### config.mk
export PLATFORM = asap7
export DESIGN_NAME = rgbw_frame_decoder
export DESIGN_NICKNAME = d
export VERILOG_FILES = /design/src/rtl/rgbw_frame_decoder_pkg.sv /design/src/rtl/rgbw_frame_decoder_edge_sync.sv /design/src/rtl/rgbw_frame_decoder.sv
export SDC_FILE = /design/constraint.sdc
export NUM_CORES = 1
export LEC_CHECK = 0
export BUFFER_PORTS_ARGS = -buffer_cell BUFx4_ASAP7_75t_R
export CORE_ASPECT_RATIO = 1.75
export CORE_MARGIN = 1
export CORE_UTILIZATION = 55
export CORNER = BC
export CTS_CLUSTER_SIZE = 20
export DETAILED_ROUTE_END_ITERATION = 12
export PLACE_DENSITY = 0.8
export SLEW_MARGIN = 5
export SYNTH_ARGS = -nofsm -noshare
export SYNTH_HDL_FRONTEND = slang
export SYNTH_HIERARCHICAL = 1
export SYNTH_MINIMUM_KEEP_SIZE = 0
export SYNTH_SLANG_ARGS = --single-unit
### constraint.sdc
# times in ps, capacitances in fF
create_clock -name clk -period 370 [get_ports clk]
set_input_delay 18.5 -clock clk [delete_from_list [all_inputs] [get_ports clk]]
set_output_delay 18.5 -clock clk [all_outputs]
set_load 2 [all_outputs]
### src/rtl/rgbw_frame_decoder_pkg.sv
// Shared definitions for the RGBW frame decoder: FSM state encoding,
// default frame sync marker and payload field positions.
package rgbw_frame_decoder_pkg;

   typedef enum logic [1:0] {
      ST_HUNT   = 2'd0,
      ST_FIELDS = 2'd1,
      ST_CKSUM  = 2'd2
   } state_e;

   localparam logic [7:0] DEF_SYNC_BYTE = 8'h55;

   // Field order inside payload_out for the default 7-field frame
   localparam int FLD_LINT      = 0;
   localparam int FLD_COLOR_IDX = 1;
   localparam int FLD_R         = 2;
   localparam int FLD_G         = 3;
   localparam int FLD_B         = 4;
   localparam int FLD_W         = 5;
   localparam int FLD_MODE      = 6;

endpackage

### src/rtl/rgbw_frame_decoder_edge_sync.sv
// Brings the SPI receiver's byte-ready into the clk domain and produces a
// one-cycle accept pulse on its rising edge, together with the latched byte.
module rgbw_frame_decoder_edge_sync
   import rgbw_frame_decoder_pkg::*;
#(
   parameter int DATA_W = 8
) (
   input  logic              clk,
   input  logic              reset,
   input  logic [DATA_W-1:0] data_in,
   input  logic              rdy,
   output logic [DATA_W-1:0] data_out,
   output logic              accept
);

   logic              rdy_latch_r;
   logic              rdy_prev_r;
   logic [DATA_W-1:0] data_r;

   // rdy synchroniser and data latch; the source holds data stable while rdy is high
   always_ff @(posedge clk or negedge reset) begin
      if (!reset) begin
         rdy_latch_r <= 1'b0;
         rdy_prev_r  <= 1'b0;
         data_r      <= {DATA_W{1'b0}};
      end else begin
         rdy_latch_r <= rdy;
         rdy_prev_r  <= rdy_latch_r;
         data_r      <= data_in;
      end
   end

   assign accept   = rdy_latch_r & ~rdy_prev_r;
   assign data_out = data_r;

endmodule

### src/rtl/rgbw_frame_decoder.sv
// Frames the SPI byte stream into sync + N_FIELDS payload fields + optional
// checksum, and commits the payload atomically to payload_out.
module rgbw_frame_decoder
   import rgbw_frame_decoder_pkg::*;
#(
   parameter int              DATA_W      = 8,
   parameter int              N_FIELDS    = 7,
   parameter logic [DATA_W-1:0] SYNC_BYTE = DATA_W'(DEF_SYNC_BYTE),
   parameter int              CKSUM_EN    = 1,
   parameter int              TIMEOUT_CYC = 4096
) (
   input  logic                           clk,
   input  logic                           reset,
   input  logic [DATA_W-1:0]              buffRx_spi,
   input  logic                           rdy,
   output logic [N_FIELDS*DATA_W-1:0]     payload_out,
   output logic                           frame_strobe,
   output logic                           frame_err,
   output logic                           busy,
   output logic [$clog2(N_FIELDS+2)-1:0]  byte_cnt_out
);

   localparam int CNT_W  = $clog2(N_FIELDS + 2);
   localparam int IDX_W  = (N_FIELDS > 1) ? $clog2(N_FIELDS) : 1;
   localparam int IDLE_W = (TIMEOUT_CYC > 0) ? $clog2(TIMEOUT_CYC + 1) : 1;
   localparam int TO_LIM = (TIMEOUT_CYC > 0) ? (TIMEOUT_CYC - 1) : 0;
   localparam logic [IDX_W-1:0]  IDX_LAST = IDX_W'(N_FIELDS - 1);
   localparam logic [IDLE_W-1:0] IDLE_LIM = IDLE_W'(TO_LIM);
   localparam logic [IDLE_W-1:0] IDLE_MAX = {IDLE_W{1'b1}};

   logic [DATA_W-1:0]          data_s;
   logic                       accept_s;
   state_e                     state_r, state_n;
   logic [IDX_W-1:0]           idx_r, idx_n;
   logic [DATA_W-1:0]          sum_r, sum_n;
   logic [N_FIELDS*DATA_W-1:0] shadow_r, shadow_s;
   logic [N_FIELDS*DATA_W-1:0] payload_r;
   logic [IDLE_W-1:0]          idle_r;
   logic                       commit_s, err_s, timeout_s;
   logic                       strobe_r, err_r;
   logic [CNT_W-1:0]           cnt_s;

   rgbw_frame_decoder_edge_sync #(.DATA_W(DATA_W)) u_edge_sync (
      .clk      (clk),
      .reset    (reset),
      .data_in  (buffRx_spi),
      .rdy      (rdy),
      .data_out (data_s),
      .accept   (accept_s)
   );

   // Expiry is one cycle early so frame_err lands exactly TIMEOUT_CYC edges after the last accept
   assign timeout_s = (TIMEOUT_CYC > 0) && (state_r != ST_HUNT) && (idle_r >= IDLE_LIM);

   // Next-state, shadow write, running sum and commit/error decisions
   always_comb begin
      state_n  = state_r;
      idx_n    = idx_r;
      sum_n    = sum_r;
      shadow_s = shadow_r;
      commit_s = 1'b0;
      err_s    = 1'b0;
      case (state_r)
         ST_HUNT: begin
            if (accept_s && (data_s == SYNC_BYTE)) begin
               state_n = ST_FIELDS;
               idx_n   = {IDX_W{1'b0}};
               sum_n   = {DATA_W{1'b0}};
            end else begin
               state_n = ST_HUNT;
            end
         end
         ST_FIELDS: begin
            if (accept_s) begin
               shadow_s[int'(idx_r)*DATA_W +: DATA_W] = data_s;
               sum_n = sum_r + data_s;
               if (idx_r == IDX_LAST) begin
                  if (CKSUM_EN != 0) begin
                     state_n = ST_CKSUM;
                  end else begin
                     commit_s = 1'b1;
                     state_n  = ST_HUNT;
                  end
               end else begin
                  idx_n = idx_r + IDX_W'(1);
               end
            end else if (timeout_s) begin
               err_s   = 1'b1;
               state_n = ST_HUNT;
            end else begin
               state_n = ST_FIELDS;
            end
         end
         ST_CKSUM: begin
            if (accept_s) begin
               if (data_s == sum_r) begin
                  commit_s = 1'b1;
               end else begin
                  err_s = 1'b1;
               end
               state_n = ST_HUNT;
            end else if (timeout_s) begin
               err_s   = 1'b1;
               state_n = ST_HUNT;
            end else begin
               state_n = ST_CKSUM;
            end
         end
         default: begin
            state_n = ST_HUNT;
         end
      endcase
   end

   // Frame state, shadow fields and committed outputs
   always_ff @(posedge clk or negedge reset) begin
      if (!reset) begin
         state_r   <= ST_HUNT;
         idx_r     <= {IDX_W{1'b0}};
         sum_r     <= {DATA_W{1'b0}};
         shadow_r  <= {(N_FIELDS*DATA_W){1'b0}};
         payload_r <= {(N_FIELDS*DATA_W){1'b0}};
         strobe_r  <= 1'b0;
         err_r     <= 1'b0;
      end else begin
         state_r  <= state_n;
         idx_r    <= idx_n;
         sum_r    <= sum_n;
         shadow_r <= shadow_s;
         strobe_r <= commit_s;
         err_r    <= err_s;
         if (commit_s) begin
            payload_r <= shadow_s;
         end
      end
   end

   // Idle counter: saturating, cleared in HUNT and on every accept
   always_ff @(posedge clk or negedge reset) begin
      if (!reset) begin
         idle_r <= {IDLE_W{1'b0}};
      end else if ((state_r == ST_HUNT) || accept_s) begin
         idle_r <= {IDLE_W{1'b0}};
      end else if (idle_r != IDLE_MAX) begin
         idle_r <= idle_r + IDLE_W'(1);
      end else begin
         idle_r <= idle_r;
      end
   end

   // Progress indicator: k+1 while awaiting field k, N_FIELDS+1 awaiting checksum
   always_comb begin
      cnt_s = {CNT_W{1'b0}};
      case (state_r)
         ST_FIELDS: cnt_s = CNT_W'(idx_r) + CNT_W'(1);
         ST_CKSUM:  cnt_s = CNT_W'(N_FIELDS + 1);
         default:   cnt_s = {CNT_W{1'b0}};
      endcase
   end

   assign payload_out  = payload_r;
   assign frame_strobe = strobe_r;
   assign frame_err    = err_r;
   assign busy         = (state_r != ST_HUNT);
   assign byte_cnt_out = cnt_s;

endmodule

### asap7_excerpts/config.mk
# Some lines of asap7/config.mk
# The design's config.mk overrides what is set with ?=.
export DONT_USE_CELLS          = *x1p*_ASAP7* *xp*_ASAP7*
export DONT_USE_CELLS          += SDF* ICG*
export PLACE_DENSITY ?= 0.60
export MIN_ROUTING_LAYER       ?= M2
export MIN_CLK_ROUTING_LAYER   ?= M4
export MAX_ROUTING_LAYER       ?= M7
### asap7_excerpts/tech.lef
# Some lines of asap7/lef/asap7_tech_1x_201209.lef
LAYER M1
  TYPE ROUTING ;
  DIRECTION VERTICAL ;
  PITCH 0.036 ;
  WIDTH 0.018 ;
END M1
LAYER M2
  TYPE ROUTING ;
  DIRECTION HORIZONTAL ;
  WIDTH 0.018 ;
  PITCH 0.045 0.036 ;
END M2
LAYER M3
  TYPE ROUTING ;
  DIRECTION VERTICAL ;
  PITCH 0.036 ;
  WIDTH 0.018 ;
END M3
LAYER M4
  TYPE ROUTING ;
  DIRECTION HORIZONTAL ;
  PITCH 0.048 ;
  WIDTH 0.024 ;
END M4
LAYER M5
  TYPE ROUTING ;
  DIRECTION VERTICAL ;
  PITCH 0.048 ;
  WIDTH 0.024 ;
END M5
LAYER M6
  TYPE ROUTING ;
  DIRECTION HORIZONTAL ;
  PITCH 0.064 ;
  WIDTH 0.032 ;
END M6
LAYER M7
  TYPE ROUTING ;
  DIRECTION VERTICAL ;
  PITCH 0.064 ;
  WIDTH 0.032 ;
  TYPE ROUTING ;
  DIRECTION VERTICAL ;
END M7
# Some lines of asap7/lef/asap7sc7p5t_28_R_1x_220121a.lef
SITE asap7sc7p5t
  CLASS CORE ;
  SIZE 0.054 BY 0.270 ;
END asap7sc7p5t
### asap7_excerpts/setRC.tcl
# Some lines of asap7/setRC.tcl
# kohm/um and fF/um, for estimates until the routed wires are extracted.
set_layer_rc -layer M2 -resistance 4.62311E-02 -capacitance 1.84542E-01
set_layer_rc -layer M3 -resistance 3.63251E-02 -capacitance 1.53955E-01
set_layer_rc -layer M4 -resistance 2.03083E-02 -capacitance 1.89434E-01
set_layer_rc -layer M5 -resistance 1.93005E-02 -capacitance 1.71593E-01
set_layer_rc -layer M6 -resistance 1.18619E-02 -capacitance 1.76146E-01
set_layer_rc -layer M7 -resistance 1.25311E-02 -capacitance 1.47030E-01
set_wire_rc -signal -resistance 3.23151E-02 -capacitance 1.73323E-01
set_wire_rc -clock -resistance 5.13971E-02 -capacitance 1.44549E-01
### asap7_excerpts/cells.lib
/* An excerpt, not the whole library; the values are those that the flow read. Cells: for some kinds
   of gate, the type with the most total area after synthesis of run 1. It also covers part of the
   worst setup path after synthesis of run 1. Some of that path's arcs have their delay table, with
   only the index points near the path's slews and loads. Where several tables fit an arc's edges,
   the slowest sets its delay; tables that set no delay on this path are left out. The other tables
   are samples, cut to their first index points. All files have the units and conditions of the
   first. Other cells, attributes and tables are omitted. */
/* asap7/lib/NLDM/asap7sc7p5t_AO_RVT_FF_nldm_211120.lib.gz */
library (asap7sc7p5t_AO_RVT_FF_nldm_211120) {
  delay_model : table_lookup;
  capacitive_load_unit (1,ff);
  leakage_power_unit : "1pW";
  time_unit : "1ps";
  voltage_unit : "1V";
  nom_temperature : 0;
  nom_voltage : 0.77;
  operating_conditions (PVT_0P77V_0C) {
    process : 1;
    temperature : 0;
    voltage : 0.77;
  }
  lu_table_template (delay_template_7x7_x1) {
    variable_1 : input_net_transition;
    variable_2 : total_output_net_capacitance;
  }
  cell (AO21x1_ASAP7_75t_R) {
    area : 0.08748;
    leakage_power () {
      value : 82.0151;
    }
    pin (Y) {
      direction : output;
      function : "(A1 * A2) + (B)";
      max_capacitance : 46.08;
    }
    pin (A1) {
      direction : input;
      capacitance : 0.620008;
    }
    pin (A2) {
      direction : input;
      capacitance : 0.634173;
    }
    pin (B) {
      direction : input;
      capacitance : 0.634463;
    }
  }
  cell (AO221x1_ASAP7_75t_R) {
    area : 0.1458;
    pin (Y) {
      direction : output;
      function : "(A1 * A2) + (B1 * B2) + (C)";
      max_capacitance : 46.08;
      timing () {
        related_pin : "C";
        timing_sense : positive_unate;
        timing_type : combinational;
        when : "(A1 * !A2 * !B1 * !B2)";
        cell_rise (delay_template_7x7_x1) {
          index_1 ("5, 10");
          index_2 ("0.72, 1.44, 2.88");
          values ( \
            "13.4807, 15.7211, 19.7444", \
            "15.1117, 17.3482, 21.3707" \
          );
        }
      }
    }
    pin (A1) {
      direction : input;
      capacitance : 0.524398;
    }
    pin (A2) {
      direction : input;
      capacitance : 0.490212;
    }
    pin (B1) {
      direction : input;
      capacitance : 0.570435;
    }
    pin (B2) {
      direction : input;
      capacitance : 0.537586;
    }
    pin (C) {
      direction : input;
      capacitance : 0.534412;
    }
  }
}
/* asap7/lib/NLDM/asap7sc7p5t_INVBUF_RVT_FF_nldm_220122.lib.gz */
library (asap7sc7p5t_INVBUF_RVT_FF_nldm_211120) {
  lu_table_template (delay_template_7x7_x1) {
    variable_1 : input_net_transition;
    variable_2 : total_output_net_capacitance;
  }
  cell (INVx1_ASAP7_75t_R) {
    area : 0.04374;
    leakage_power () {
      value : 32.6162;
    }
    pin (Y) {
      direction : output;
      function : "!A";
      max_capacitance : 46.08;
      timing () {
        related_pin : "A";
        timing_sense : negative_unate;
        timing_type : combinational;
        cell_rise (delay_template_7x7_x1) {
          index_1 ("10, 20, 40, 80");
          index_2 ("0.72, 1.44, 2.88, 5.76");
          values ( \
            "6.61307, 8.77241, 12.5882, 20.1878", \
            "8.68634, 11.5546, 16.0743, 23.6779", \
            "11.5826, 15.3862, 21.4407, 30.6086", \
            "15.5679, 20.7902, 28.861, 41.2033" \
          );
        }
      }
    }
    pin (A) {
      direction : input;
      capacitance : 0.683716;
    }
  }
}
/* asap7/lib/NLDM/asap7sc7p5t_OA_RVT_FF_nldm_211120.lib.gz */
library (asap7sc7p5t_OA_RVT_FF_nldm_211120) {
  cell (OA21x2_ASAP7_75t_R) {
    area : 0.10206;
    leakage_power () {
      value : 118.393;
    }
    pin (Y) {
      direction : output;
      function : "(A1 * B) + (A2 * B)";
      max_capacitance : 92.16;
    }
    pin (A1) {
      direction : input;
      capacitance : 0.618357;
    }
    pin (A2) {
      direction : input;
      capacitance : 0.64849;
    }
    pin (B) {
      direction : input;
      capacitance : 0.636321;
    }
  }
}
/* asap7/lib/NLDM/asap7sc7p5t_SIMPLE_RVT_FF_nldm_211120.lib.gz */
library (asap7sc7p5t_SIMPLE_RVT_FF_nldm_250407) {
  lu_table_template (delay_template_7x7) {
    variable_1 : input_net_transition;
    variable_2 : total_output_net_capacitance;
  }
  cell (AND2x2_ASAP7_75t_R) {
    area : 0.08748;
    cell_leakage_power : 91.3895;
    leakage_power () {
      value : 91.3895;
    }
    pin (Y) {
      direction : output;
      function : "(A * B)";
      max_capacitance : 92.16;
    }
    pin (A) {
      direction : input;
      capacitance : 0.565527;
    }
    pin (B) {
      direction : input;
      capacitance : 0.577011;
    }
  }
  cell (AND4x1_ASAP7_75t_R) {
    area : 0.10206;
    pin (Y) {
      direction : output;
      function : "(A * B * C * D)";
      max_capacitance : 46.08;
      timing () {
        related_pin : "D";
        timing_sense : positive_unate;
        timing_type : combinational;
        cell_rise (delay_template_7x7) {
          index_1 ("10, 20, 40");
          index_2 ("0.72, 1.44, 2.88");
          values ( \
            "22.1376, 25.022, 29.858", \
            "23.1777, 26.0617, 30.894", \
            "24.6138, 27.5692, 32.4811" \
          );
        }
      }
    }
    pin (A) {
      direction : input;
      capacitance : 0.65759;
    }
    pin (B) {
      direction : input;
      capacitance : 0.613859;
    }
    pin (C) {
      direction : input;
      capacitance : 0.612111;
    }
    pin (D) {
      direction : input;
      capacitance : 0.630056;
    }
  }
  cell (FAx1_ASAP7_75t_R) {
    area : 0.20412;
    pin (CON) {
      direction : output;
      function : "(!A * !B) + (!A * !CI) + (!B * !CI)";
      max_capacitance : 46.08;
      timing () {
        related_pin : "CI";
        timing_sense : negative_unate;
        timing_type : combinational;
        when : "(A * !B)";
        cell_fall (delay_template_7x7) {
          index_1 ("20, 40, 80");
          index_2 ("1.44, 2.88, 5.76");
          values ( \
            "18.5059, 24.4997, 36.3204", \
            "23.4233, 30.4684, 42.4802", \
            "29.6151, 38.8998, 53.9053" \
          );
        }
      }
    }
    pin (SN) {
      direction : output;
      function : "(A * B * !CI) + (A * !B * CI) + (!A * B * CI) + (!A * !B * !CI)";
      max_capacitance : 46.08;
    }
    pin (A) {
      direction : input;
      capacitance : 2.04328;
    }
    pin (B) {
      direction : input;
      capacitance : 2.24198;
    }
    pin (CI) {
      direction : input;
      capacitance : 1.65129;
    }
  }
  cell (MAJx2_ASAP7_75t_R) {
    area : 0.13122;
    pin (Y) {
      direction : output;
      function : "(A * B) + (A * C) + (B * C)";
      max_capacitance : 92.16;
      timing () {
        related_pin : "C";
        timing_sense : positive_unate;
        timing_type : combinational;
        when : "(A * !B)";
        cell_rise (delay_template_7x7) {
          index_1 ("5, 10, 20");
          index_2 ("1.44, 2.88, 5.76");
          values ( \
            "17.1537, 19.7419, 24.1581", \
            "18.2485, 20.8352, 25.2554", \
            "20.1717, 22.7621, 27.18" \
          );
        }
      }
    }
    pin (A) {
      direction : input;
      capacitance : 0.660089;
    }
    pin (B) {
      direction : input;
      capacitance : 1.2507;
    }
    pin (C) {
      direction : input;
      capacitance : 1.07706;
    }
  }
}
/* asap7/lib/NLDM/asap7sc7p5t_SEQ_RVT_FF_nldm_220123.lib */
library (asap7sc7p5t_SEQ_RVT_FF_nldm_220123) {
  lu_table_template (delay_template_7x7) {
    variable_1 : input_net_transition;
    variable_2 : total_output_net_capacitance;
  }
  power_lut_template (passive_power_template_7x1) {
    variable_1 : input_transition_time;
  }
  cell (DFFASRHQNx1_ASAP7_75t_R) {
    area : 0.37908;
    leakage_power () {
      value : 190.671;
    }
    pin (QN) {
      direction : output;
      function : "IQN";
      max_capacitance : 46.08;
      timing () {
        related_pin : "CLK";
        timing_sense : non_unate;
        timing_type : rising_edge;
        cell_fall (delay_template_7x7) {
          index_1 ("5, 10");
          index_2 ("0.72, 1.44, 2.88");
          values ( \
            "36.5224, 40.4407, 46.7566", \
            "38.0546, 41.9779, 48.2945" \
          );
        }
      }
    }
    pin (CLK) {
      direction : input;
      capacitance : 0.503152;
      internal_power () {
        when : "(!D * !RESETN * !SETN * !QN)";
        rise_power (passive_power_template_7x1) {
          index_1 ("5, 10");
          values ( \
            "0.3345, 0.32966" \
          );
        }
      }
    }
    pin (D) {
      direction : input;
      capacitance : 0.623429;
    }
    pin (RESETN) {
      direction : input;
      capacitance : 0.802909;
    }
    pin (SETN) {
      direction : input;
      capacitance : 1.16446;
    }
    ff (IQN,IQNN) {
      clear : "!SETN";
      clocked_on : "CLK";
      next_state : "!D";
      preset : "!RESETN";
    }
  }
}
Word level (Yosys, flattened, before mapping):

Index checks and enable logic that the tools add are counted.

* bits of input ports: 11
* word-level logic and storage cells: 68
* register bits: 150

* muxes and demuxes: 28
* reduce and logical (&&, ||, !) cells: 9
* magnitude comparators: 1
* shifts and indexed selects: 2
* bitwise logic cells: 2
* add/subtract/negate cells: 5
* equality and inequality tests: 10

Operators with widths (number)
* $mux 56: 2
* $bwmux 56: 1
* $shift 8x33->56 const A: 1
* $shiftx 8x33->56: 1
* $neg 6->33: 1
* $mux 13: 2
* $mux 8: 2
* $pmux 8 s2: 1
* $add 13x1->13 const B: 1
* $ge 13x12->1 const B: 1
* $ne 13x13->1 const B: 1
* $mux 1: 9
* $mux 3: 3
* $add 8x8->8: 1
* $eq 8x7->1 const B: 1
* $eq 8x8->1: 1
* $mux 2: 4
* $pmux 4 s2: 1
* $ne 2x2->1 const B: 3
* $pmux 2 s3: 1
* $pmux 3 s2: 1
* $reduce_bool 2->1: 3
* $add 3x1->4 const B: 1
* $reduce_and 4->1: 1
* other kinds (12): 13

Depth between registers and ports, before layout:

Gate-level depths: netlist of run 1.

* word-level depth: 5
* mapped depth: 12

By module:

The synthesis of run 1 kept the hierarchy.

By module, submodules not included
* rgbw_frame_decoder: area each 97.846 µm², seq. area each 53.071 µm², times used 1, cells each 645
* rgbw_frame_decoder_edge_sync: area each 4.418 µm², seq. area each 3.791 µm², times used 1, cells each 21

Worst setup path after synthesis of run 1:

Ideal clock, no wire load.

* path type: reg-to-reg
* start point: register u_edge_sync.data_r[1], in the netlist u_edge_sync/data_out[1]
* end point: register sum_r[7]
* path buffers: 0
* period minus slack after synthesis: 254.9 ps
* stages on the path, launching flop included: 11
* data required time: 355.1 ps
* slack: 115.1 ps
* setup time: 14.9 ps
* arrival time: 240.0 ps
* cells stage by stage: DFFASRHQNx1 -> INVx1 -> INVx1 -> FAx1 -> FAx1 -> INVx1 -> MAJx2 -> AO221x1 -> AO21x1 -> AND4x1 -> AO221x1

* cells in the longest elaborated chain, start to end: 4
* elaborated cells on any way between the ends: 7

RTL lines
* start: declaration: RTL line rgbw_frame_decoder_edge_sync.sv:18 `logic [DATA_W-1:0] data_r;`
* start signal: assignment: RTL line rgbw_frame_decoder_edge_sync.sv:25 `data_r <= {DATA_W{1'b0}};`
* start signal: assignment: RTL line rgbw_frame_decoder_edge_sync.sv:29 `data_r <= data_in;`
* branches (longest 4 deep; another with $add 8x8->8)
* end signal: assignment: RTL line rgbw_frame_decoder.sv:120 `sum_r <= {DATA_W{1'b0}};`
* end signal: assignment: RTL line rgbw_frame_decoder.sv:128 `sum_r <= sum_n;`
* end: declaration: RTL line rgbw_frame_decoder.sv:35 `logic [DATA_W-1:0] sum_r, sum_n;`

Parallel ways; which one is timed is not known. The select of a mux whose other input is x is not followed.
A chain may end at the register's enable or synchronous reset.

Worst setup path after layout of run 1:

* start point: register u_edge_sync.data_r[5], in the netlist u_edge_sync/data_out[5]
* end point: register payload_r[18], in the netlist payload_out[18]

* cells in the longest elaborated chain, start to end: 4
* elaborated cells on any way between the ends: 8

RTL lines
* $shiftx 8x33->56 or $eq 8x8->1 (tied branches): RTL line rgbw_frame_decoder.sv:75, rgbw_frame_decoder.sv:96
* $bwmux 56 or $mux 1 (tied branches): RTL line rgbw_frame_decoder.sv:75, rgbw_frame_decoder.sv:96
* $mux 56 or $mux 1 (tied branches): RTL line rgbw_frame_decoder.sv:74, rgbw_frame_decoder.sv:95
* $mux 56 or $mux 1 (tied branches): RTL line rgbw_frame_decoder.sv:63 `case (state_r)`
* end signal: assignment: RTL line rgbw_frame_decoder.sv:122 `payload_r <= {(N_FIELDS*DATA_W){1'b0}};`
* end signal: assignment: RTL line rgbw_frame_decoder.sv:133 `payload_r <= shadow_s;`
* end: declaration: RTL line rgbw_frame_decoder.sv:37 `logic [N_FIELDS*DATA_W-1:0] payload_r;`

Parallel ways exist; a longest one is shown, timed or not.

Cells and area after synthesis of run 1, for the excerpt's cell types:

Instances and area
* DFFASRHQNx1: number 150, area 56.862 µm²
* OA21x2: number 63, area 6.430 µm²
* AO21x1: number 68, area 5.949 µm²
* AND2x2: number 66, area 5.774 µm²
* INVx1: number 102, area 4.461 µm²
* AO221x1: number 4, area 0.583 µm²
* MAJx2: number 4, area 0.525 µm²
* FAx1: number 2, area 0.408 µm²
* AND4x1: number 3, area 0.306 µm²
* other types (30): number 204, area 20.966 µm²
* all cells: number 666, area 102.264 µm²

Cell delays on the worst setup path before layout of run 1:

Ideal clock, no wire load.

* path type: reg-to-reg
* launch clock arrival: 0.0 ps

Arc by arc
* DFFASRHQNx1: arc CLK->QN, edges rise->fall, slew at the input 0.0 ps, load capacitance 0.68 fF, cell delay 34.8 ps
* INVx1: arc A->Y, edges fall->rise, slew at the input 14.1 ps, load capacitance 4.21 fF, cell delay 17.5 ps
* INVx1: arc A->Y, edges rise->fall, slew at the input 27.6 ps, load capacitance 6.36 fF, cell delay 24.9 ps
* FAx1: arc A->CON, edges fall->rise, slew at the input 35.4 ps, load capacitance 2.28 fF, cell delay 29.6 ps
* FAx1: arc CI->CON, edges rise->fall, slew at the input 44.0 ps, load capacitance 1.76 fF, cell delay 25.7 ps
* INVx1: arc A->Y, edges fall->rise, slew at the input 33.7 ps, load capacitance 1.07 fF, cell delay 12.4 ps
* MAJx2: arc C->Y, edges rise->rise, slew at the input 14.9 ps, load capacitance 1.61 fF, cell delay 19.5 ps
* AO221x1: arc B2->Y, edges rise->rise, slew at the input 9.9 ps, load capacitance 2.00 fF, cell delay 22.0 ps
* AO21x1: arc A1->Y, edges rise->rise, slew at the input 17.1 ps, load capacitance 1.71 fF, cell delay 17.3 ps
* AND4x1: arc D->Y, edges rise->rise, slew at the input 13.5 ps, load capacitance 0.53 fF, cell delay 21.7 ps
* AO221x1: arc C->Y, edges rise->rise, slew at the input 9.4 ps, load capacitance 0.62 fF, cell delay 14.6 ps

* arrival time: 240.0 ps
* data required time: 355.1 ps
* slack: 115.1 ps

==> impl_metrics.prom, run 1 <==
# TYPE chip_impl_metric gauge
chip_impl_metric{name="floorplan.die.width",unit="um"} 12.3
chip_impl_metric{name="post_synth_inst_count",unit=""} 666
chip_impl_metric{name="hold_slack",unit="ps"} 0.144
chip_impl_metric{name="slew_viol_final",unit=""} 0
chip_impl_info{name="startpoint_type",value="flip-flop"} 1
chip_impl_metric{name="timing.critical_path.required",unit="ps"} 418
chip_impl_metric{name="min_period_over_period",unit="%"} 83.3
chip_impl_metric{name="area_growth_syn_to_layout",unit="%"} 22.1
chip_impl_metric{name="place_congestion",unit=""} 0.569
chip_impl_metric{name="final_hpwl_dp",unit="um"} 1270
chip_impl_metric{name="ys.warnings.count",unit=""} 33
chip_impl_info{name="worst_setup_path_startpoint",value="u_edge_sync/data_out[5]"} 1
chip_impl_metric{name="clk-insertion-delay-late",unit="ps"} 64
chip_impl_metric{name="setup-violations-final",unit=""} 0
chip_impl_metric{name="synth_xor_xnor_area_share",unit="%"} 2.99
chip_impl_metric{name="wire_length_of_the_first_global_routing_pass",unit="um"} 3040
chip_impl_metric{name="vias_per_cell",unit=""} 6.23
chip_impl_metric{name="antenna-diode-count",unit=""} 0
chip_impl_metric{name="place.port_buffers",unit=""} 73
chip_impl_metric{name="die_height",unit="um"} 20.0
chip_impl_metric{name="max_freq",unit="MHz"} 3240
chip_impl_metric{name="pwr-share-clk",unit="%"} 49.4
chip_impl_metric{name="clock-sinks",unit=""} 150
chip_impl_metric{name="ant_nets",unit=""} 0
chip_impl_metric{name="net-switching-power",unit="uW"} 368
chip_impl_metric{name="cts.clk_slew.worst_paths",unit="ps"} 13
chip_impl_metric{name="synth_simple_gate_area_share",unit="%"} 15.8
chip_impl_info{name="run_status",value="finished, final reports clean"} 1
chip_impl_metric{name="htree_num_levels",unit=""} 4
chip_impl_metric{name="pwr_density_cell",unit="nW/um2"} 8960
chip_impl_metric{name="synthesized_area_fraction_occupied_by_ao_oa_aoi_and_oai_cells",unit="%"} 16.6
chip_impl_metric{name="rows",unit=""} 66
chip_impl_metric{name="vias",unit=""} 6595
chip_impl_metric{name="groute.usage.overall",unit="%"} 9.61
chip_impl_metric{name="peak_ir_drop_on_the_vdd_network",unit="uV"} 4370
chip_impl_metric{name="start_util",unit="%"} 55.9
chip_impl_info{name="kind_of_end_point_of_the_critical_path",value="flip-flop"} 1
chip_impl_metric{name="post-route-min-period",unit="ps"} 308
chip_impl_metric{name="path_max_fanout",unit=""} 53
chip_impl_metric{name="ys_ff_latch",unit=""} 150
chip_impl_metric{name="multiInputGateArea",unit="um2"} 37.1
chip_impl_metric{name="nNetsFinal",unit=""} 926
chip_impl_metric{name="floorplan.io_pins",unit=""} 74
chip_impl_info{name="clock_tree.root_cell",value="BUFx4"} 1
chip_impl_metric{name="num-fill-cells",unit=""} 936
chip_impl_metric{name="postRouteWirelength",unit="um"} 1870
chip_impl_metric{name="maximum_number_of_pins_on_one_net_before_global_route_repair",unit=""} 75
chip_impl_metric{name="core_area",unit="um2"} 183
chip_impl_metric{name="gr-total-overflow",unit=""} 0
chip_impl_metric{name="int_pwr",unit="uW"} 750
chip_impl_metric{name="first_global_vias",unit=""} 6223
chip_impl_metric{name="worst-endpoint-arrival",unit="ps"} 356
chip_impl_metric{name="pwr-share-seq",unit="%"} 36.3
chip_impl_metric{name="setup-tns-final",unit="ps"} 0
chip_impl_metric{name="maxSlewHeadroom",unit="%"} 44.2
chip_impl_metric{name="share_comb_of_total_power",unit="%"} 14.3
chip_impl_metric{name="finalCoreUtilization",unit="%"} 68.3
chip_impl_metric{name="hold_viol_final",unit=""} 0
chip_impl_metric{name="tightest_slew",unit="ps"} 179
chip_impl_metric{name="drc",unit=""} 0
chip_impl_info{name="rsz0062_at_grt",value="no"} 1
chip_impl_info{name="origin_of_the_critical_flop_to_flop_path",value="u_edge_sync/data_out[5]"} 1
chip_impl_metric{name="timing.clock.skew",unit="ps"} 5.60
chip_impl_metric{name="synth_area_per_cell",unit="um2"} 0.154
chip_impl_metric{name="mappedNetlistArea",unit="um2"} 102
chip_impl_metric{name="post_cts_resize_count",unit=""} 0
chip_impl_info{name="hold_path_class",value="in2async"} 1
chip_impl_metric{name="synth.distinct_cells",unit=""} 39
chip_impl_metric{name="netSwitchingFraction",unit="%"} 32.9
chip_impl_metric{name="power.leakage",unit="uW"} 0.0625
chip_impl_metric{name="max_cap_viol_count",unit=""} 0
chip_impl_metric{name="regArea",unit="um2"} 56.9
chip_impl_metric{name="post_cts_setup_inserts",unit=""} 0
chip_impl_metric{name="tritoncts.num_buffers",unit=""} 17
chip_impl_metric{name="detail_route.first_pass.iterations",unit=""} 4
chip_impl_info{name="cts_tree",value="done"} 1
chip_impl_info{name="dominant_combinational_cell_family_by_area_after_synthesis",value="compound AO/OA/AOI/OAI gates"} 1
chip_impl_metric{name="post_route_cells_drive_above_1_share",unit="%"} 34.4
chip_impl_metric{name="wl_per_cell",unit="um"} 1.77
chip_impl_info{name="worst_setup_path_class",value="reg2reg"} 1
chip_impl_metric{name="drt_first_iter_violations",unit=""} 192
chip_impl_metric{name="yosys.area_share.adder",unit="%"} 0.912
chip_impl_metric{name="clockBufferDepth",unit=""} 2
chip_impl_metric{name="die_area",unit="um2"} 247
chip_impl_metric{name="synth_seq_area_share",unit="%"} 55.6
## power by group through the flow
| stage | Sequential, uW | Combinational (uW) | Clock (uW) |
|---|---|---|---|
| 4_1_cts | 406 | 158 | 556 |
| 3_3_place_gp | 414 | 147 | 0 |
| 2_1_floorplan | 410 | 128 | 0 |
| 3_5_place_dp | 415 | 149 | 0 |
| 5_1_grt | 407 | 167 | 576 |
| 6_report | 406 | 159 | 553 |
## flip-flops by register name (all words and copies together) (netlist names), 2 cells and up
| register | cells |
|---|---|
| shadow_r | 56 |
| u_edge_sync/data_out | 8 |
| idle_r | 13 |
| idx_r | 3 |
| payload_out | 56 |
| sum_r | 8 |
| state_r | 2 |
## kinds of logic after synthesis
logic type,count (synthesis)
fa+ha+maj,6
other cells,2
simple gates,176
compound gates,169
flops,150
xor+xnor,19
buf+inv,144
## layout by cell type, fill, tap and decap left out, types with 7 or more instances in the layout
| cell type | n |
|---|---|
| AND2x2 | 66 |
| AO21x1 | 68 |
| AOI21x1 | 15 |
| BUFx10 | 16 |
| BUFx2 | 40 |
| BUFx4 | 74 |
| DFFASRHQNx1 | 150 |
| INVx1 | 102 |
| NAND2x1 | 42 |
| NOR2x1 | 14 |
| OA21x2 | 63 |
| OAI21x1 | 7 |
| OR3x1 | 24 |
| TIEHIx1 | 150 |
| XOR2x2 | 12 |
## final timing paths
path / end / slack (ps) / depth (start not counted)
setup / recovery: payload_out[18] / 62 / 8
setup reg to reg: payload_out[18] / 62 / 8
max in group asynchronous: idle_r[12] / 259 / 4
hold / removal: shadow_r[44] / 0.1 / 3
hold reg to reg: u_edge_sync/rdy_prev_r / 38 / 1
min in group clk: u_edge_sync/data_out[2] / 6 / 5
## critical path, stage by stage (launching register included)
cell,delay [ps]
DFFASRHQNx1,39
INVx1,30
XOR2x1,21
AND5x1,32
AND5x2,35
NAND2x2,10
INVx2,42
AND2x2,32
AO21x1,12
## synthesized netlist by cell type
master	count	area share [%]
AND2x2	66	5.6
AND2x4	1	0.14
AND3x1	6	0.51
AND4x1	3	0.30
AND5x1	2	0.23
AND5x2	1	0.29
AO21x1	68	5.8
AO21x2	2	0.20
AO221x1	4	0.57
AO22x1	3	0.38
AO32x1	4	0.46
AOI21x1	15	1.7
BUFx2	21	1.5
BUFx3	11	0.94
BUFx6f	7	1.0
DFFASRHQNx1	150	56
FAx1	2	0.40
INVx1	102	4.4
INVx2	1	0.057
INVx3	1	0.071
INVx4	1	0.086
MAJx2	4	0.51
NAND2x1	42	3.6
NAND2x2	1	0.14
NAND3x1	2	0.31
NOR2x1	14	1.2
NOR3x1	1	0.16
OA211x2	2	0.23
OA21x2	63	6.3
OA22x2	1	0.14
OAI21x1	7	0.80
OR2x2	6	0.51
OR3x1	24	2.1
OR4x1	6	0.60
OR5x1	1	0.11
TIEHIx1	2	0.086
XNOR2x2	6	0.94
XOR2x1	1	0.17
XOR2x2	12	1.9
## metrics by stage
stage,instances,total power [uW],area (um2),worst slack [ps]
after floorplan,814,538,109,115
after global placement,987,561,117,84.5
after detailed placement,987,563,117,82.4
after CTS,1058,1120,125,78.2
after global routing,1058,1150,125,52.4
final,1058,1120,125,61.8
## final cells by class
| type | instances | share of cell area (%) |
|---|---|---|
| Timing Repair Buffer | 119 | 8.78 |
| Tap cell | 132 | 3.08 |
| Clock buffer | 19 | 2.90 |
| Tie cell | 150 | 5.26 |
| Inverter | 105 | 3.75 |
| Clock inverter | 13 | 0.946 |
| Sequential cell | 150 | 45.6 |
| Multi-Input combinational cell | 370 | 29.7 |
## metal layers
layer / vias to the layer above / routed length [um] / GRT usage, %
M3: 422 / 1060 / 21.6
M4: 80 / 169 / 2.57
M7: - / 0 / 0
M5: 0 / 72 / 3.26
M2: 3633 / 577 / 19.2
M1: 2460 / - / -
M6: 0 / 0 / 0
## timing repair
action | CTS | global route
hold endpoints to repair | 92 | 0
setup endpoints to repair | 0 | 0
hold buffers | 39 | 0
Note: power is estimated with default switching activity, not from simulation.
==> run 2: changes to the inputs <==
clock period = 288 ps   (was 370 ps; I/O delays follow)
==> run 2 against run 1 <==
Against the previous run: the run now ends with negative hold slack unresolved; first-iteration DRC count is 31% lower; flip-flop and latch count stayed put; clock power is 32% higher; combinational power is 33% higher; critical path type unchanged; largest cell class unchanged.
==> impl_metrics.prom, run 2 (same netlist as run 1, synthesis figures left out) <==
# TYPE chip_impl_metric gauge
chip_impl_metric{name="nNetsFinal",unit=""} 939
chip_impl_metric{name="slew_viol_final",unit=""} 0
chip_impl_metric{name="rows",unit=""} 66
chip_impl_info{name="kind_of_end_point_of_the_critical_path",value="flip-flop"} 1
chip_impl_info{name="highest_count_cells_in_the_layout_ignoring_fill_and_taps",value="DFFASRHQNx1 (150), TIEHIx1 (150), INVx1 (102), BUFx4 (74), AO21x1 (68)"} 1
chip_impl_metric{name="clk-insertion-delay-late",unit="ps"} 65
chip_impl_metric{name="clockBufferDepth",unit=""} 2
chip_impl_metric{name="pwr-share-seq",unit="%"} 35.5
chip_impl_metric{name="hold_viol_final",unit=""} 2
chip_impl_metric{name="peak_ir_drop_on_the_vdd_network",unit="uV"} 6140
chip_impl_metric{name="ant_nets",unit=""} 0
chip_impl_metric{name="die_area",unit="um2"} 247
chip_impl_metric{name="floorplan.die.width",unit="um"} 12.3
chip_impl_info{name="clock_tree.root_cell",value="BUFx4"} 1
chip_impl_info{name="rsz0062_at_grt",value="no"} 1
chip_impl_metric{name="place.port_buffers",unit=""} 73
chip_impl_metric{name="area_growth_syn_to_layout",unit="%"} 23.4
chip_impl_metric{name="setup-violations-final",unit=""} 0
chip_impl_metric{name="gr-total-overflow",unit=""} 0
chip_impl_metric{name="tightest_slew",unit="ps"} 228
chip_impl_metric{name="power.total",unit="uW"} 1460
chip_impl_metric{name="pwr-share-clk",unit="%"} 50.0
chip_impl_metric{name="drc",unit=""} 0
chip_impl_metric{name="max_freq",unit="MHz"} 3640
chip_impl_metric{name="post_route_cells_drive_above_1_share",unit="%"} 35.4
chip_impl_info{name="run_status",value="complete, but fails checks"} 1
chip_impl_metric{name="net-switching-power",unit="uW"} 471
chip_impl_metric{name="maximum_number_of_pins_on_one_net_before_global_route_repair",unit=""} 66
chip_impl_metric{name="num-fill-cells",unit=""} 874
chip_impl_metric{name="timing.clock.skew",unit="ps"} 6.26
chip_impl_metric{name="clock-sinks",unit=""} 150
chip_impl_metric{name="post_cts_resize_count",unit=""} 0
chip_impl_metric{name="pwr_density_cell",unit="nW/um2"} 11600
chip_impl_metric{name="hold_slack",unit="ps"} -0.839
chip_impl_metric{name="groute.usage.overall",unit="%"} 9.60
chip_impl_metric{name="timing.reg2reg.setup_slack",unit="ps"} 13
chip_impl_info{name="violations",value="negative hold slack"} 1
chip_impl_metric{name="wl_per_cell",unit="um"} 1.74
chip_impl_metric{name="share_comb_of_total_power",unit="%"} 14.5
chip_impl_metric{name="drt_first_iter_violations",unit=""} 132
chip_impl_metric{name="int_pwr",unit="uW"} 990
chip_impl_info{name="cts_tree",value="done"} 1
chip_impl_metric{name="die_height",unit="um"} 20.0
chip_impl_metric{name="vias",unit=""} 6594
chip_impl_metric{name="core_area",unit="um2"} 183
chip_impl_metric{name="first_global_vias",unit=""} 6358
chip_impl_metric{name="place_ws",unit="ps"} 19.9
chip_impl_metric{name="max_cap_viol_count",unit=""} 0
chip_impl_metric{name="vias_per_cell",unit=""} 6.16
chip_impl_metric{name="multiInputGateArea",unit="um2"} 37.1
chip_impl_metric{name="antenna-diode-count",unit=""} 0
chip_impl_metric{name="netSwitchingFraction",unit="%"} 32.2
chip_impl_metric{name="tritoncts.num_buffers",unit=""} 17
chip_impl_metric{name="htree_num_levels",unit=""} 4
chip_impl_metric{name="post-route-min-period",unit="ps"} 275
chip_impl_metric{name="place_congestion",unit=""} 0.564
chip_impl_metric{name="setup-tns-final",unit="ps"} 0
chip_impl_info{name="hold_path_class",value="in2async"} 1
chip_impl_metric{name="postLayoutSetupSlackWorst",unit="ps"} 12.9
chip_impl_metric{name="worst-endpoint-arrival",unit="ps"} 332
chip_impl_info{name="startpoint_type",value="flip-flop"} 1
chip_impl_metric{name="cts.clk_slew.worst_paths",unit="ps"} 12
chip_impl_metric{name="regArea",unit="um2"} 56.9
chip_impl_metric{name="min_period_over_period",unit="%"} 95.5
chip_impl_metric{name="wire_length_of_the_first_global_routing_pass",unit="um"} 3040
chip_impl_metric{name="detail_route.first_pass.iterations",unit=""} 4
chip_impl_metric{name="power.leakage",unit="uW"} 0.0642
chip_impl_metric{name="path_max_fanout",unit=""} 56
chip_impl_metric{name="start_util",unit="%"} 55.9
chip_impl_metric{name="postRouteWirelength",unit="um"} 1860
chip_impl_metric{name="floorplan.io_pins",unit=""} 74
chip_impl_info{name="worst_setup_path_class",value="reg2reg"} 1
chip_impl_metric{name="final_hpwl_dp",unit="um"} 1310
chip_impl_metric{name="timing.critical_path.required",unit="ps"} 345
chip_impl_metric{name="maxSlewHeadroom",unit="%"} 28.7
[run 2: changes by cell type in the layout (fill, tap and decap cells not counted)]
cell,delta
INVx5,+2
INVx3,+1
BUFx3,+9
INVx4,-4
BUFx6f,+2
BUFx2,+2
BUFx12,+1
[run 2: path summary, 6_finish.rpt]
path	from	depth (start not counted)	to
setup / recovery	u_edge_sync/data_out[1]	8	payload_out[13]
hold / removal	reset	5	sum_r[4]
setup reg to reg	u_edge_sync/data_out[1]	8	payload_out[13]
hold reg to reg	u_edge_sync/rdy_latch_r	1	u_edge_sync/rdy_prev_r
max in group asynchronous	reset	5	shadow_r[4]
min in group clk	buffRx_spi[7]	5	u_edge_sync/data_out[7]
[run 2: power by group through the flow]
stage / Clock, uW / Combinational (uW) / Sequential, uW
2_1_floorplan: 0 / 164 / 526
3_3_place_gp: 0 / 196 / 529
3_5_place_dp: 0 / 198 / 529
4_1_cts: 737 / 210 / 519
5_1_grt: 758 / 222 / 520
6_report: 730 / 212 / 519
[run 2: routing by layer]
layer  vias to the layer above  routed length [um]  global-route usage (%)
M1                        2485                   -                       -
M2                        3686                 589                    19.2
M3                         362                1070                    22.1
M4                          61                 156                    2.40
M5                           0                  47                    2.72
M6                           0                   0                       0
M7                           -                   0                       0
[run 2: cell type report]
| class | instances | area share (%) |
|---|---|---|
| multi-input cells | 370 | 29.4 |
| clock inverters | 12 | 0.878 |
| repair buffers | 132 | 9.66 |
| clock buffers | 20 | 3.05 |
| flip-flops and latches | 150 | 45.1 |
| well taps | 132 | 3.05 |
| inverters | 105 | 3.71 |
| tie cells | 150 | 5.20 |
[run 2: what timing repair did]
item / in CTS / in global routing
hold buffers: 41 / 0
setup buffers: 0 / 0
endpoints found under the hold margin: 74 / 0
[run 2: worst max-delay path: stages, from the launching register on]
cell,delay [ps]
DFFASRHQNx1,39
INVx1,20
XOR2x2,30
AND5x1,31
AND5x2,35
NAND2x2,9
BUFx3,41
AND2x2,31
AO21x1,16
[run 2: metrics by stage]
step / cells / util [%] / instance area, um2
finish: 1071 / 69.0 / 126
global route: 1071 / 69.0 / 126
CTS: 1071 / 69.0 / 126
detailed placement: 998 / 64.7 / 118
global placement: 998 / 64.7 / 118
floorplan: 814 / - / 109
==> run 3: changes to the inputs <==
SYNTH_HIERARCHICAL = not set   (was 1)
SYNTH_MINIMUM_KEEP_SIZE = not set   (was 0)
==> run 3 against run 2 <==
Against the previous run: design area rose by 3.2%; non-clock buffer count grew 6; cell count is 0.47% higher; the run now ends clean; global-route usage is 1.0 points higher; largest cell class unchanged; highest routed layer unchanged.
==> impl_metrics.prom, run 3 <==
# TYPE chip_impl_metric gauge
chip_impl_metric{name="post_cts_resize_count",unit=""} 0
chip_impl_metric{name="timing.critical_path.slowest_cell_delay",unit="ps"} 59
chip_impl_metric{name="synth_seq_area_share",unit="%"} 53.8
chip_impl_info{name="worst_setup_path_class",value="reg2reg"} 1
chip_impl_metric{name="vias_per_cell",unit=""} 6.64
chip_impl_metric{name="hold_buffers",unit=""} 40
chip_impl_metric{name="maximum_number_of_pins_on_one_net_before_global_route_repair",unit=""} 62
chip_impl_metric{name="wire_length_of_the_first_global_routing_pass",unit="um"} 3420
chip_impl_metric{name="setup-violations-final",unit=""} 0
chip_impl_metric{name="timing.reg2reg.setup_slack",unit="ps"} 25
chip_impl_info{name="cp_cell_sequence",value="XOR2x2 > OR4x1 > OR5x1 > BUFx3 > AND2x2 > AO21x2"} 1
chip_impl_metric{name="drt_first_iter_violations",unit=""} 222
chip_impl_metric{name="min_period_over_period",unit="%"} 91.2
chip_impl_info{name="highest_count_cells_in_the_layout_ignoring_fill_and_taps",value="DFFASRHQNx1 (150), TIEHIx1 (150), INVx1 (84), BUFx4 (74), AND2x2 (70)"} 1
chip_impl_metric{name="path_max_fanout",unit=""} 56
chip_impl_metric{name="groute.usage.overall",unit="%"} 10.6
chip_impl_metric{name="power.leakage",unit="uW"} 0.0655
chip_impl_info{name="rsz0062_at_grt",value="no"} 1
chip_impl_info{name="netlist.top_cell.by_area",value="DFFASRHQNx1"} 1
chip_impl_metric{name="m3RoutedLength",unit="um"} 1220
chip_impl_metric{name="ys_ff_latch",unit=""} 150
chip_impl_metric{name="mappedNetlistArea",unit="um2"} 106
chip_impl_metric{name="synth_area_per_cell",unit="um2"} 0.157
chip_impl_metric{name="final_hpwl_dp",unit="um"} 1500
chip_impl_metric{name="die_height",unit="um"} 20.3
chip_impl_metric{name="detail_route.first_pass.iterations",unit=""} 4
chip_impl_metric{name="ff2ff_path_depth",unit=""} 6
chip_impl_metric{name="max_freq",unit="MHz"} 3810
chip_impl_metric{name="slew_viol_final",unit=""} 0
chip_impl_metric{name="die_area",unit="um2"} 254
chip_impl_metric{name="ant_nets",unit=""} 0
chip_impl_metric{name="setup-tns-final",unit="ps"} 0
chip_impl_metric{name="core_area",unit="um2"} 189
chip_impl_info{name="synthFlopType",value="DFFASRHQNx1"} 1
chip_impl_metric{name="floorplan.die.width",unit="um"} 12.5
chip_impl_metric{name="ys_async_sr_fraction",unit="%"} 100
chip_impl_metric{name="max_cap_viol_count",unit=""} 0
chip_impl_metric{name="first_global_vias",unit=""} 6918
chip_impl_info{name="cts_tree",value="done"} 1
chip_impl_info{name="run_status",value="finished, final reports clean"} 1
chip_impl_metric{name="clock-sinks",unit=""} 150
chip_impl_metric{name="number_of_instances_in_the_placed_design",unit=""} 1004
chip_impl_metric{name="ys.warnings.count",unit=""} 1
chip_impl_metric{name="postLayoutSetupSlackWorst",unit="ps"} 25.4
chip_impl_metric{name="gr-total-overflow",unit=""} 0
chip_impl_metric{name="hold_path_depth",unit=""} 5
chip_impl_metric{name="post-route-min-period",unit="ps"} 263
chip_impl_metric{name="post_synth_inst_count",unit=""} 672
chip_impl_metric{name="detailroute.wirelength.m4",unit="um"} 195
chip_impl_info{name="kind_of_end_point_of_the_critical_path",value="flip-flop"} 1
chip_impl_metric{name="timing.clock.skew",unit="ps"} 4.66
chip_impl_metric{name="hold_viol_final",unit=""} 0
chip_impl_metric{name="tritoncts.num_buffers",unit=""} 17
chip_impl_metric{name="peak_ir_drop_on_the_vdd_network",unit="uV"} 5940
chip_impl_metric{name="place.port_buffers",unit=""} 73
chip_impl_metric{name="routedLengthm2",unit="um"} 649
chip_impl_metric{name="antenna-diode-count",unit=""} 0
chip_impl_metric{name="nNetsFinal",unit=""} 942
chip_impl_metric{name="post_route_cells_drive_above_1_share",unit="%"} 37.2
chip_impl_metric{name="crit_path_buffers_inverters",unit=""} 1
chip_impl_info{name="synth_top_cells_by_count",value="DFFASRHQNx1 (150), INVx1 (84), AND2x2 (70)"} 1
chip_impl_metric{name="htree_num_levels",unit=""} 4
chip_impl_metric{name="start_util",unit="%"} 56.1
chip_impl_metric{name="synth.distinct_cells",unit=""} 38
chip_impl_info{name="cp_top_family",value="simple AND/OR/NAND/NOR gates"} 1
chip_impl_metric{name="cp.depth",unit=""} 6
chip_impl_metric{name="postRouteWirelength",unit="um"} 2130
chip_impl_info{name="hold_path_class",value="in2reg"} 1
chip_impl_metric{name="pwr_density_cell",unit="nW/um2"} 13100
chip_impl_metric{name="timing.critical_path.required",unit="ps"} 345
chip_impl_metric{name="wl_per_cell",unit="um"} 1.98
chip_impl_metric{name="drc",unit=""} 0
chip_impl_metric{name="tightest_slew",unit="ps"} 176
chip_impl_metric{name="clockBufferDepth",unit=""} 2
chip_impl_metric{name="post_layout_nonfiller_instances",unit=""} 1076
chip_impl_metric{name="clk-insertion-delay-late",unit="ps"} 64
chip_impl_metric{name="place_congestion",unit=""} 0.548
chip_impl_metric{name="place_ws",unit="ps"} 34.8
chip_impl_info{name="startpoint_type",value="flip-flop"} 1
chip_impl_metric{name="vias",unit=""} 7140
chip_impl_metric{name="area_share_of_the_largest_cell_type_after_synthesis",unit="%"} 53.8
chip_impl_metric{name="post_cts_setup_inserts",unit=""} 0
chip_impl_metric{name="num-fill-cells",unit=""} 943
chip_impl_metric{name="worst-endpoint-arrival",unit="ps"} 319
chip_impl_info{name="top_cells_by_area_synth",value="DFFASRHQNx1 (54%), AOI21x1 (6.7%), AND2x2 (5.8%)"} 1
chip_impl_info{name="crit_slowest_cell",value="DFFASRHQNx1"} 1
chip_impl_info{name="yosysMostFrequentCell",value="DFFASRHQNx1"} 1
chip_impl_metric{name="rows",unit=""} 67
chip_impl_metric{name="maxSlewHeadroom",unit="%"} 45.1
chip_impl_metric{name="area_growth_syn_to_layout",unit="%"} 23.1
chip_impl_metric{name="floorplan.io_pins",unit=""} 74
chip_impl_info{name="clock_tree.root_cell",value="BUFx4"} 1
chip_impl_metric{name="cts.clk_slew.worst_paths",unit="ps"} 14
## run 3: metrics by stage
stage	hold slack [ps]	utilization, %	total power (uW)	instance area (um2)
2_1_floorplan	-2.50	-	884	112
3_3_place_gp	20.7	64.7	935	122
3_5_place_dp	20.7	64.7	942	122
4_1_cts	1.09	69.0	1710	130
5_1_grt	1.15	69.1	1750	130
6_report	3.09	69.1	1710	130
## run 3: layer usage
layer	up-vias	part of all wire [%]	track usage [%]
M7	-	0	0
M6	0	0	0
M5	0	3.1	3.37
M4	78	9.2	2.66
M3	462	57	23.9
M2	4003	30	21.7
M1	2597	-	-
## run 3: area by class of cell
type / count / area [um2] / share of cell area (%)
repair buffers: 138 / 12.8 / 9.81
clock buffers: 22 / 4.32 / 3.31
tie cells: 150 / 6.56 / 5.04
multi-input cells: 388 / 41.1 / 31.5
well taps: 134 / 3.91 / 3.00
flip-flops and latches: 150 / 56.9 / 43.7
inverters: 85 / 3.73 / 2.87
clock inverters: 9 / 0.991 / 0.761
## run 3: final timing paths
| kind | start | endpoint |
|---|---|---|
| worst min register to register | shadow_r[18] | shadow_r[18] |
| min in group asynchronous | reset | sum_r[0] |
| worst min-delay path | buffRx_spi[6] | u_edge_sync.data_out[6] |
| max in group asynchronous | reset | payload_out[26] |
| worst max-delay path | sum_r[1] | payload_out[24] |
| worst max register to register | sum_r[1] | payload_out[24] |
## run 3: power breakdown
group | total, uW | internal, uW | switching [uW]
Sequential | 574 | 534 | 40.4
Combinational | 377 | 157 | 220
Clock | 756 | 437 | 320
Total | 1710 | 1130 | 580
## run 3: cells by family after synthesis
logic type | after synthesis | synth area share, %
fa+ha+maj | 2 | 0.317
simple gates | 166 | 14.3
compound gates | 200 | 21.2
flops | 150 | 53.8
xor+xnor | 20 | 3.03
buf+inv | 133 | 7.35
other cells | 1 | 0.0414
## run 3: worst register-to-register path, delay by kind of cell, from the launching register on
kind	cells	stage delay, ps
AO/OA/AOI/OAI	1	18
XOR/XNOR	1	26
AND/OR/NAND/NOR	3	107
flip-flops	1	59
buffers and inverters	1	45
